`config.mk`:
```
export PLATFORM = ihp-sg13g2
export DESIGN_NAME = call_request_queue
export DESIGN_NICKNAME = d
export VERILOG_FILES = /design/src/rtl/call_request_queue.sv
export SDC_FILE = /design/constraint.sdc
export NUM_CORES = 1
export LEC_CHECK = 0
export BUFFER_PORTS_ARGS = -buffer_cell sg13g2_buf_2
export CAP_MARGIN = 5
export CELL_PAD_IN_SITES_DETAIL_PLACEMENT = 1
export CELL_PAD_IN_SITES_GLOBAL_PLACEMENT = 1
export CORE_ASPECT_RATIO = 0.9
export CORE_MARGIN = 30
export CORE_UTILIZATION = 31
export CTS_CLUSTER_SIZE = 5
export DETAILED_ROUTE_END_ITERATION = 12
export GPL_ROUTABILITY_DRIVEN = 1
export MAX_ROUTING_LAYER = Metal4
export PLACE_DENSITY = 0.54
export RECOVER_POWER = 25
export SLEW_MARGIN = 20
export SYNTH_ARGS = -nofsm -noshare
export SYNTH_HDL_FRONTEND = slang
export SYNTH_SLANG_ARGS = --single-unit
```
`constraint.sdc`:
```
create_clock -name clk -period 1.8 [get_ports clk]
set_input_delay 0.18 -clock clk [delete_from_list [all_inputs] [get_ports clk]]
set_output_delay 0.18 -clock clk [all_outputs]
set_load 0.01 [all_outputs]
```
`src/rtl/call_request_queue.sv`:
```
// Elevator call-request queue: button press detect, per-floor latch, dedup FIFO of floor numbers.
// Optional CALL_BTN_SYNC_EN inserts a two-flop synchronizer on btn ahead of edge detect.
module call_request_queue #(
  parameter int unsigned NFLOORS = 16,
  parameter int unsigned DEPTH   = 8
) (
  input  logic               clk,
  input  logic               rst,
  input  logic [NFLOORS-1:0] btn,
  input  logic               fifo_rd,
  output logic               fifo_empty,
  output logic [3:0]         fifo_dout,
  output logic               fifo_full,
  output logic [4:0]         fifo_count,
  output logic [NFLOORS-1:0] pending
);

  localparam int unsigned FW = 4;
  localparam int unsigned CW = 5;
  localparam int unsigned AW = (DEPTH > 1) ? $clog2(DEPTH) : 1;

  logic [NFLOORS-1:0] w_btn;
  logic [NFLOORS-1:0] r_btn_q;
  logic [NFLOORS-1:0] w_edge;
  logic [NFLOORS-1:0] r_latch;
  logic [NFLOORS-1:0] r_qmask;
  logic [NFLOORS-1:0] w_wr_onehot;
  logic [NFLOORS-1:0] w_pop_onehot;
  logic [NFLOORS-1:0] w_latch_nxt;
  logic [NFLOORS-1:0] w_qmask_nxt;
  logic [FW-1:0]      r_mem [DEPTH];
  logic [AW-1:0]      r_rd_ptr;
  logic [AW-1:0]      r_wr_ptr;
  logic [CW-1:0]      r_count;
  logic [FW-1:0]      w_wr_floor;
  logic               w_pop;
  logic               w_wr;

`ifdef CALL_BTN_SYNC_EN
  logic [NFLOORS-1:0] r_sync1;
  logic [NFLOORS-1:0] r_sync2;

  always_ff @(posedge clk or posedge rst) begin
    if (rst) begin
      r_sync1 <= '0;
      r_sync2 <= '0;
    end else begin
      r_sync1 <= btn;
      r_sync2 <= r_sync1;
    end
  end

  assign w_btn = r_sync2;
`else
  assign w_btn = btn;
`endif

  assign w_edge       = w_btn & ~r_btn_q;
  assign pending      = r_latch | r_qmask;
  assign fifo_dout    = r_mem[r_rd_ptr];
  assign fifo_count   = r_count;
  assign fifo_empty   = (r_count == '0);
  assign fifo_full    = (r_count == CW'(DEPTH));
  assign w_pop        = fifo_rd && (r_count != '0);
  assign w_wr         = (r_latch != '0) && ((r_count < CW'(DEPTH)) || w_pop);
  assign w_pop_onehot = NFLOORS'(1) << r_mem[r_rd_ptr];
  // Isolate the lowest set latch bit: that floor is the next one enqueued.
  assign w_wr_onehot  = r_latch & (~r_latch + NFLOORS'(1));

  always_comb begin
    w_wr_floor = '0;
    for (int i = NFLOORS - 1; i >= 0; i--) begin
      if (r_latch[i]) w_wr_floor = FW'(i);
    end
  end

  // A press only latches for a floor with no outstanding request before this edge.
  always_comb begin
    w_latch_nxt = r_latch;
    w_qmask_nxt = r_qmask;
    if (w_wr) begin
      w_latch_nxt = w_latch_nxt & ~w_wr_onehot;
      w_qmask_nxt = w_qmask_nxt | w_wr_onehot;
    end
    if (w_pop) w_qmask_nxt = w_qmask_nxt & ~w_pop_onehot;
    w_latch_nxt = w_latch_nxt | (w_edge & ~pending);
  end

  always_ff @(posedge clk or posedge rst) begin
    if (rst) begin
      r_btn_q  <= '0;
      r_latch  <= '0;
      r_qmask  <= '0;
      r_rd_ptr <= '0;
      r_wr_ptr <= '0;
      r_count  <= '0;
    end else begin
      r_btn_q <= w_btn;
      r_latch <= w_latch_nxt;
      r_qmask <= w_qmask_nxt;
      if (w_pop) r_rd_ptr <= r_rd_ptr + AW'(1);
      if (w_wr)  r_wr_ptr <= r_wr_ptr + AW'(1);
      case ({w_wr, w_pop})
        2'b10:   r_count <= r_count + CW'(1);
        2'b01:   r_count <= r_count - CW'(1);
        default: r_count <= r_count;
      endcase
    end
  end

  // Storage is cleared on reset so the head reads as floor 0 out of reset.
  always_ff @(posedge clk or posedge rst) begin
    if (rst) begin
      for (int i = 0; i < int'(DEPTH); i++) r_mem[i] <= '0;
    end else if (w_wr) begin
      r_mem[r_wr_ptr] <= w_wr_floor;
    end
  end

endmodule

```
==> results of run 1 <==
## cells by family after synthesis
family,share of synthesized area (%)
simple gates,17.2
flops,54.9
compound gates,8.11
buf+inv,6.39
mux,12.5
xor+xnor,0.894
## flip-flops by register name (all words and copies together), names as in the netlist
| register | cells |
|---|---|
| r_qmask | 16 |
| r_rd_ptr | 3 |
| fifo_count | 5 |
| r_latch | 16 |
| r_mem | 32 |
| r_wr_ptr | 3 |
| r_btn_q | 16 |
## synth_stat cells
cell | instances | share of area (%)
a21o_1 | 7 | 1.1
a21oi_1 | 32 | 3.6
a221oi_1 | 1 | 0.18
a22oi_1 | 6 | 0.80
and2_1 | 3 | 0.34
and4_1 | 1 | 0.18
buf_1 | 13 | 1.2
buf_2 | 5 | 0.56
buf_4 | 13 | 2.3
buf_8 | 3 | 0.87
dfrbpq_1 | 91 | 55
inv_1 | 22 | 1.5
mux2_1 | 37 | 8.3
mux4_1 | 9 | 4.2
nand2_1 | 15 | 1.3
nand2b_1 | 20 | 2.2
nand3_1 | 8 | 0.89
nand3b_1 | 1 | 0.16
nand4_1 | 7 | 0.94
nor2_1 | 19 | 1.7
nor2_2 | 1 | 0.13
nor2b_1 | 12 | 1.3
nor3_1 | 14 | 1.6
nor3_2 | 2 | 0.40
nor4_1 | 6 | 0.80
nor4_2 | 6 | 1.6
o21ai_1 | 22 | 2.5
or2_1 | 21 | 2.3
or3_1 | 1 | 0.16
or4_1 | 6 | 1.1
xnor2_1 | 4 | 0.72
xor2_1 | 1 | 0.18
## worst max-delay path by stage
stage | end | cells after the start | start
3_3_place_gp | r_qmask[9] | 4 | r_rd_ptr[0]
3_5_place_dp | r_qmask[9] | 4 | r_rd_ptr[0]
4_1_cts | fifo_dout[1] | 3 | r_rd_ptr[0]
5_1_grt | r_mem[11] | 4 | r_latch[0]
6_report | r_qmask[9] | 4 | r_rd_ptr[0]
2_1_floorplan | r_mem[10] | 8 | r_latch[9]
## stage by stage
step	area [um^2]	hold slack, ns
2_1_floorplan	8120	0.212
3_3_place_gp	8470	0.270
3_5_place_dp	8470	0.274
4_1_cts	9500	0.151
5_1_grt	9480	0.176
6_report	9480	0.209
## power by group through the flow
stage	clock network (mW)	logic, mW	registers (mW)
floorplan	0	1.44	3.58
global placement	0	1.78	3.79
detailed placement	0	1.80	3.80
CTS	2.00	1.83	3.78
global route	2.08	1.97	3.82
finish	1.97	1.77	3.78
## layer usage
layer	vias to the layer above	global-route usage, %
Metal1	1693	-
Metal2	1546	11.1
Metal3	22	8.06
Metal4	0	0.0268
Metal5	-	-
## area by class of cell
type	instances	area, um^2	area share, %
Multi-Input combinational cell	262	3140	33.1
Inverter	22	120	1.26
Timing Repair Buffer	107	983	10.4
Sequential cell	91	4460	47.0
Clock buffer	17	749	7.90
Clock inverter	5	27.2	0.287
## critical path: stages (launching register included)
cell and delay, ns:
dfrbpq_1 0.40, mux4_1 0.33, mux2_1 0.19, nor2b_1 0.30
a22oi_1 0.15
## repair_timing
item / in CTS / in global routing
endpoints found under the hold margin: 16 / 0
setup buffers: 0 / 0
hold buffers: 16 / 0
endpoints found under the setup margin: 0 / 0
==> impl_metrics.py, run 1 <==
metrics = {
    "critical_path": {
        "critical_path_arrival_ns": 1.66,
        "path_class": "reg -> reg",
        "worstReg2RegEnd": "r_qmask[9]",
        "reg2reg_depth": 4,
        "worst_r2r_startpoint": "r_rd_ptr[0]",
        "crit_path_start_kind": "flop",
        "r2r_setup_slack_ns": 0.29,
        "worst_setup_path_end_kind": "flop",
        "worstPathMaxFanout": 8,
        "critPathRequiredTime_ns": 1.95,
    },
    "global_route": {
        "number_of_antenna_violations_at_the_first_check_in_global_routing": 0,
        "grt_remaining_overflow": 0,
        "grt_pass1_vias": 3651,
        "grt_start_max_net_pins": 17,
        "grt_first_pass_wirelength_um": 26000,
        "gr-usage-all-layers_pct": 6.54,
    },
    "floorplanning": {
        "chipHeight_um": 214,
        "core_area_um2": 25700,
        "ioPinCount": 46,
        "core.rowCount": 40,
        "initial_utilization_pct": 31.6,
        "die_width_um": 231,
        "taps": 0,
        "design.die.area_um2": 49200,
    },
    "drt": {
        "metal2Wirelength_um": 8820,
        "metal3_length_um": 7970,
        "drt_iter0_markers": 124,
        "highest-signal-layer": "Metal4",
        "totalWireLength_um": 16900,
        "detail-route-antenna-nets": 0,
        "detailroute.wirelength.metal4_um": 139,
        "via_count": 3261,
        "remaining_drc_errors": 0,
        "via_per_inst": 6.47,
        "detail_route.first_pass.iterations": 4,
        "drt_wl_cell_um": 33.6,
    },
    "finish": {
        "finish.utilization_pct": 36.9,
        "area.growth.synth_to_final_pct": 16.8,
        "layout.filler_cells": 1728,
        "fin_cells": 504,
        "antenna_cells": 0,
        "final_net_count": 520,
        "layout-drive-gt1-share_pct": 11.9,
        "mostFrequentLayoutCells": "dfrbpq_1, buf_1, mux2_1",
        "layout.cells.most_common": "dfrbpq_1",
    },
    "timing": {
        "fin_worst_skew_ns": 0.00856,
        "finalHoldViolCount": 0,
        "finalWorstSetupSlack_ns": 0.287,
        "rsz0062_at_grt": "no",
        "pins_over_their_fanout_limit": 1,
        "tns_ns": 0,
        "tightestPinTransition_ns": 0.424,
        "slew_headroom_pct": 83.1,
        "report.final.slew_viol_count": 0,
        "final-setup-viol-count": 0,
        "final_period_utilization_pct": 84.1,
        "fmax_mhz": 661,
        "final.min_clock_period_ns": 1.51,
    },
    "cts": {
        "post_cts_resized": 0,
        "clock_latency_reported_for_the_late_side_of_the_worst_skew_pair_ns": 0.30,
        "cts-buffers-inserted": 17,
        "cts_root_buffer": "buf_8",
        "clock_buffer_depth": 2,
        "cts_num_sinks": 91,
        "cts_tree": "built",
        "clock_transition_time_at_the_flip_flop_clock_pins_of_the_worst_setup_and_hold_paths_ns": 0.03,
        "cts_htree_levels": 4,
    },
    "worst_hold_path": {
        "min_delay_worst_endpoint": "fifo_count[1]",
        "timing.hold.worst.start": "fifo_rd",
        "worst_hold_path_type": "in -> reg",
        "min_delay_path_depth": 4,
    },
    "placed_design": {
        "hpwlAfterDp_um": 13200,
        "gpl.final_weighted_congestion": 0.611,
        "placement.setup.worst_slack_ns": 0.298,
        "buffer_ports.inserted": 45,
        "post-place-cells": 466,
    },
    "pwr": {
        "switching_power_mw": 1.84,
        "ir_worst_vdd_v": 0.00767,
        "clock_power_share_pct": 26.2,
        "p_seq_share_pct": 50.3,
        "switching_share_pct": 24.5,
        "finalPower_mw": 7.51,
        "internal_power_summed_over_all_cells_mw": 5.67,
        "power.density_cell_area_nw_per_um2": 792,
        "share_comb_of_total_power_pct": 23.5,
        "total_leakage_power_nw": 1040,
    },
    "status": {
        "failing_checks": "fanout limit",
        "status": "complete, but fails checks",
    },
    "synthesis": {
        "postSynthCellCount": 409,
        "warning_count_from_the_yosys_run": 1,
        "synth_nets": 428,
        "synth.yosys.seq_area_share_pct": 54.9,
        "synthDistinctLibCells": 32,
        "netlist_area_um2": 8120,
        "flops_latches_synth": 91,
        "postSynthAreaPerCell_um2": 19.9,
    },
    "flow_run": {
        "max_cap_violations": 0,
    },
}
No activity file was read; power rests on OpenSTA's default activity.
==> run 2, diff against run 1 <==
ABC_AREA = 1   (was unset)
PLACE_DENSITY = 0.56   (was 0.54)
clock period = 1.35 ns   (was 1.8 ns; I/O delays follow)
==> impl_metrics.py, run 2 <==
metrics = {
    "critical_path": {
        "r2r_setup_slack_ns": 0.03,
        "reg2reg_depth": 13,
        "crit_start": "r_rd_ptr[0]",
        "crit_path_start_kind": "flop",
        "worst_r2r_startpoint": "r_rd_ptr[0]",
        "critical_path_arrival_ns": 1.22,
        "critPathRequiredTime_ns": 1.22,
        "worstPathMaxFanout": 8,
        "worst_setup_path_end_kind": "output pin",
        "path_class": "reg -> out",
        "cp-endpoint": "fifo_dout[3]",
        "worstReg2RegEnd": "r_qmask[6]",
    },
    "timing": {
        "slew_headroom_pct": 89.9,
        "finalWorstSetupSlack_ns": -0.00614,
        "fin_worst_skew_ns": 0.0163,
        "final.min_clock_period_ns": 1.36,
        "finalHoldViolCount": 0,
        "final_period_utilization_pct": 100,
        "final-setup-viol-count": 1,
        "rsz0062_at_grt": "yes",
        "pins_over_their_fanout_limit": 1,
        "report.final.slew_viol_count": 0,
        "fmax_mhz": 737,
        "tightestPinTransition_ns": 0.254,
    },
    "finish": {
        "area.growth.synth_to_final_pct": 35.7,
        "most_flops_register": "r_mem",
        "final_net_count": 667,
        "finish.utilization_pct": 42.7,
        "layout.cells.most_common": "buf_1",
        "layout.filler_cells": 1676,
        "design_area_um2": 10400,
        "mostFrequentLayoutCells": "buf_1, dfrbpq_1, nand2_1",
        "layout-drive-gt1-share_pct": 23.7,
        "antenna_cells": 0,
        "max_ffs_per_register": 32,
        "fin_cells": 651,
    },
    "cts": {
        "cts_htree_levels": 4,
        "clock_transition_time_at_the_flip_flop_clock_pins_of_the_worst_setup_and_hold_paths_ns": 0.03,
        "cts_tree": "built",
        "clock_latency_reported_for_the_late_side_of_the_worst_skew_pair_ns": 0.31,
        "cts_root_buffer": "buf_8",
        "cts-buffers-inserted": 17,
        "cts_num_sinks": 91,
        "clock_buffer_depth": 2,
    },
    "floorplanning": {
        "core.rowCount": 39,
        "die_width_um": 226,
        "initial_utilization_pct": 31.5,
        "ioPinCount": 46,
        "design.die.area_um2": 47200,
        "core_area_um2": 24300,
        "taps": 0,
        "chipHeight_um": 209,
    },
    "drt": {
        "via_per_inst": 5.64,
        "drt_iter0_markers": 88,
        "drt_wl_cell_um": 27.8,
        "via_count": 3672,
        "remaining_drc_errors": 0,
        "totalWireLength_um": 18100,
        "detail_route.first_pass.iterations": 4,
        "detail-route-antenna-nets": 0,
    },
    "synthesis": {
        "synthDistinctLibCells": 27,
        "postSynth.topFlopCell": "dfrbpq_1",
        "warning_count_from_the_yosys_run": 1,
        "postSynthCellCount": 464,
        "synthTopCellsByCount": "dfrbpq_1, nand2_1, inv_1",
        "postSynthAreaPerCell_um2": 16.5,
        "synth.yosys.seq_area_share_pct": 58.2,
        "synth_top_area_cell": "dfrbpq_1",
        "synth_nets": 483,
        "flops_latches_synth": 91,
        "synth_most_common_cell": "dfrbpq_1",
        "share_of_the_synthesized_area_in_the_top_cell_type_pct": 58.2,
        "netlist_area_um2": 7660,
        "synth_area_leaders": "dfrbpq_1, nand2_1, nor2_1, inv_1, o21ai_1",
    },
    "global_route": {
        "gr-usage-all-layers_pct": 7.23,
        "grt_metal2_usage_pct": 11.7,
        "groute.layer.metal4.usage_pct": 0.0547,
        "grt_start_max_net_pins": 17,
        "grt_first_pass_wirelength_um": 27800,
        "number_of_antenna_violations_at_the_first_check_in_global_routing": 0,
        "top_usage_layer": "Metal2",
        "grt_pass1_vias": 4086,
        "use_metal3_pct": 9.34,
        "grt_remaining_overflow": 0,
    },
    "flow_run": {
        "max_cap_violations": 0,
    },
    "status": {
        "status": "complete, but fails checks",
        "failing_checks": "fanout limit, setup timing",
    },
    "placed_design": {
        "placement.setup.worst_slack_ns": -0.0583,
        "hpwlAfterDp_um": 13800,
        "post-place-cells": 583,
        "dpl_cell_area_um2": 8680,
        "buffer_ports.inserted": 45,
        "gpl.final_weighted_congestion": 0.632,
    },
    "pwr": {
        "finalPower_mw": 12.1,
        "ir_worst_vdd_v": 0.0177,
        "power.density_cell_area_nw_per_um2": 1170,
        "total_leakage_power_nw": 888,
    },
    "worst_hold_path": {
        "worst_hold_path_type": "in -> async",
    },
}
==> run 2: what timing repair did <==
action	4_1_cts	5_1_grt
resized for setup	21	62
cloned	0	0
hold buffers	16	0
setup buffers	16	20
setup endpoints to repair	44	67
endpoints found under the hold margin	26	0
pin swaps	16	35
==> run 2: critical path, stage by stage (launching register included) <==
cell	delay (ns)
dfrbpq_2	0.21
buf_8	0.09
buf_16	0.08
buf_16	0.07
o21ai_1	0.15
nand3_1	0.14
nand2_2	0.07
inv_4	0.04
buf_8	0.07
==> run 2: cell families (layout without fill, tap and decap cells) <==
family	count (synthesis)	after routing	synth area share [%]
muxes	12	12	2.84
buffers and inverters	61	248	4.50
and+or+nand+nor	216	216	23.4
DFF	91	91	58.2
xor gates and xnor gates	7	7	1.33
AOI/OAI and AO/OA	77	77	9.77
==> run 2: power by group <==
group / internal, mW / total (mW) / switching (mW)
registers: 4.89 / 5.24 / 0.342
logic: 1.93 / 4.23 / 2.30
clock network: 1.79 / 2.65 / 0.862
==> run 2: area by class of cell <==
| cell class | instances | area, um^2 | share of cell area, % |
|---|---|---|---|
| clock buffers | 17 | 749 | 7.21 |
| repair buffers | 169 | 1750 | 16.9 |
| inverters | 57 | 345 | 3.32 |
| clock inverters | 5 | 27.2 | 0.262 |
| multi-input cells | 312 | 3060 | 29.4 |
| flip-flops and latches | 91 | 4470 | 43.0 |
==> run 2: layer usage <==
metal	wire, um	up-vias
Metal2	9160	1683
Metal3	8790	26
Metal4	125	0
Metal1	-	1963
Metal5	0	-
==> run 2: worst min-delay path by stage <==
| stage | depth (start not counted) | to | slack (ns) | startpoint |
|---|---|---|---|---|
| 6_report | 2 | r_btn_q[7] | 0.21 | rst |
| 3_5_place_dp | 1 | r_btn_q[7] | 0.23 | btn[7] |
| 3_3_place_gp | 1 | r_btn_q[11] | 0.23 | btn[11] |
| 2_1_floorplan | 0 | r_btn_q[0] | 0.17 | btn[0] |
| 5_1_grt | 2 | r_btn_q[7] | 0.19 | rst |
| 4_1_cts | 2 | r_btn_q[5] | 0.11 | rst |
==> run 2: stage by stage <==
step | hold WS (ns) | setup TNS, ns
after floorplan | 0.167 | 0
after global placement | 0.233 | -0.643
after detailed placement | 0.233 | -0.776
after CTS | 0.106 | -0.0496
after global routing | 0.193 | -0.689
final | 0.206 | -0.00614
==> run 3, diff against run 2 <==
CORE_ASPECT_RATIO = unset   (was 0.9)
==> impl_metrics.py, run 3 (synthesized netlist as in run 2, its figures left out) <==
metrics = {
    "status": {
        "status": "complete, but fails checks",
        "failing_checks": "fanout limit",
    },
    "pwr": {
        "p_seq_share_pct": 43.4,
        "clock_power_share_pct": 21.9,
        "internal_power_summed_over_all_cells_mw": 8.50,
        "share_comb_of_total_power_pct": 34.7,
        "power.density_cell_area_nw_per_um2": 1160,
        "total_leakage_power_nw": 881,
        "switching_power_mw": 3.49,
        "ir_worst_vdd_v": 0.0152,
        "switching_share_pct": 29.1,
    },
    "timing": {
        "slew_headroom_pct": 90.4,
        "fin_worst_skew_ns": 0.00504,
        "tightestPinTransition_ns": 0.240,
        "fmax_mhz": 749,
        "final.min_clock_period_ns": 1.34,
        "final_period_utilization_pct": 99.0,
        "final-setup-viol-count": 0,
        "fin_worst_hold_slack_ns": 0.199,
        "report.final.slew_viol_count": 0,
        "rsz0062_at_grt": "yes",
        "finalHoldViolCount": 0,
        "pins_over_their_fanout_limit": 1,
    },
    "finish": {
        "area.growth.synth_to_final_pct": 35.4,
        "most_flops_register": "r_mem",
        "final_net_count": 679,
        "design_area_um2": 10400,
        "area_taken_by_multi_input_logic_gates_um2": 3050,
        "mostFrequentLayoutCells": "buf_1, dfrbpq_1, nand2_1",
        "layout.area.seq_um2": 4470,
        "layout.cells.most_common": "buf_1",
        "layout.filler_cells": 1694,
        "max_ffs_per_register": 32,
        "antenna_cells": 0,
        "layout-drive-gt1-share_pct": 23.5,
    },
    "global_route": {
        "grt_remaining_overflow": 0,
        "number_of_antenna_violations_at_the_first_check_in_global_routing": 0,
        "gr-usage-all-layers_pct": 7.26,
        "grt_first_pass_wirelength_um": 28000,
        "grt_pass1_vias": 4030,
        "grt_start_max_net_pins": 17,
    },
    "floorplanning": {
        "ioPinCount": 46,
        "taps": 0,
        "core_area_um2": 24300,
        "chipHeight_um": 217,
        "core.rowCount": 41,
        "design.die.area_um2": 47200,
        "initial_utilization_pct": 31.5,
        "die_width_um": 217,
    },
    "drt": {
        "drt_wl_cell_um": 28.0,
        "detailroute.wirelength.metal4_um": 42,
        "detail-route-antenna-nets": 0,
        "remaining_drc_errors": 0,
        "totalWireLength_um": 18600,
        "metal3_length_um": 8160,
        "highest-signal-layer": "Metal4",
        "drt_iter0_markers": 128,
        "metal2Wirelength_um": 10400,
        "via_per_inst": 5.62,
        "detail_route.first_pass.iterations": 4,
        "via_count": 3727,
    },
    "cts": {
        "clock_transition_time_at_the_flip_flop_clock_pins_of_the_worst_setup_and_hold_paths_ns": 0.03,
        "cts_tree": "built",
        "cts_num_sinks": 91,
        "cts-buffers-inserted": 17,
        "clock_latency_reported_for_the_late_side_of_the_worst_skew_pair_ns": 0.30,
        "cts_root_buffer": "buf_8",
        "clock_buffer_depth": 2,
        "cts_htree_levels": 4,
    },
    "critical_path": {
        "r2r_setup_slack_ns": 0.02,
        "worstPathMaxFanout": 7,
        "worstReg2RegEnd": "r_qmask[5]",
        "reg2reg_depth": 9,
        "worst_r2r_startpoint": "r_rd_ptr[0]",
        "crit_path_start_kind": "flop",
        "critical_path_arrival_ns": 1.20,
        "worst_setup_path_end_kind": "output pin",
        "critPathRequiredTime_ns": 1.22,
        "path_class": "reg -> out",
    },
    "placed_design": {
        "hpwlAfterDp_um": 14400,
        "buffer_ports.inserted": 45,
        "gpl.final_weighted_congestion": 0.630,
        "dpl_cell_area_um2": 8820,
    },
    "flow_run": {
        "max_cap_violations": 0,
    },
    "worst_hold_path": {
        "worst_hold_path_type": "in -> async",
    },
}
[run 3: how the worst max path moves through the flow]
stage / to / from / depth (start not counted)
final: fifo_dout[2] / r_rd_ptr[0] / 8
after global routing: fifo_dout[2] / r_rd_ptr[0] / 8
after CTS: fifo_dout[2] / r_rd_ptr[0] / 9
after detailed placement: fifo_count[3] / r_latch[7] / 11
after global placement: fifo_count[3] / r_latch[7] / 11
after floorplan: r_mem[14] / fifo_count[0] / 9
[run 3: power by group through the flow]
| stage | logic, mW | registers (mW) | clock network, mW |
|---|---|---|---|
| floorplan | 1.91 | 5.17 | 0 |
| CTS | 3.86 | 5.18 | 2.68 |
| global route | 4.65 | 5.27 | 2.76 |
| global placement | 3.54 | 5.17 | 0 |
| finish | 4.16 | 5.21 | 2.63 |
| detailed placement | 3.61 | 5.19 | 0 |
[run 3: cell type report]
cell class | count | share of cell area (%)
clock buffer | 17 | 7.22
clock inverter | 5 | 0.262
inverter | 57 | 3.34
multi-input combinational | 312 | 29.4
sequential | 91 | 43.1
timing repair buffer | 181 | 16.7
[run 3: critical path: stages, from the launching register on]
cell and delay [ns]:
dfrbpq_2 0.22, nor2_2 0.06, buf_8 0.08, a221oi_1 0.15
nand2_1 0.10, nand2_2 0.10, inv_4 0.04, buf_1 0.06
buf_2 0.08
[run 3: metal layers]
| metal | up-vias | global-route usage [%] |
|---|---|---|
| Metal5 | - | - |
| Metal4 | 0 | 0 |
| Metal3 | 14 | 8.61 |
| Metal2 | 1731 | 12.8 |
| Metal1 | 1982 | - |
[run 3: through the flow]
| stage | power [mW] | cells | setup WS, ns | utilization [%] | TNS [ns] |
|---|---|---|---|---|---|
| 2_1_floorplan | 7.08 | 464 | 0.0496 | - | 0 |
| 3_3_place_gp | 8.71 | 599 | -0.0809 | 36.3 | -0.281 |
| 3_5_place_dp | 8.80 | 599 | -0.122 | 36.3 | -0.951 |
| 4_1_cts | 11.7 | 639 | -0.0439 | 41.2 | -0.0700 |
| 5_1_grt | 12.7 | 663 | -0.0910 | 42.7 | -0.402 |
| 6_report | 12.0 | 663 | 0.0141 | 42.7 | 0 |
[run 3: repair_timing]
action                                  in CTS  in global routing
setup buffers                                6                 29
endpoints found under the setup margin      43                 51
gates resized for setup                     26                 53
hold endpoints to repair                    18                  0
pin swaps                                   10                 33
hold buffers                                16                  0
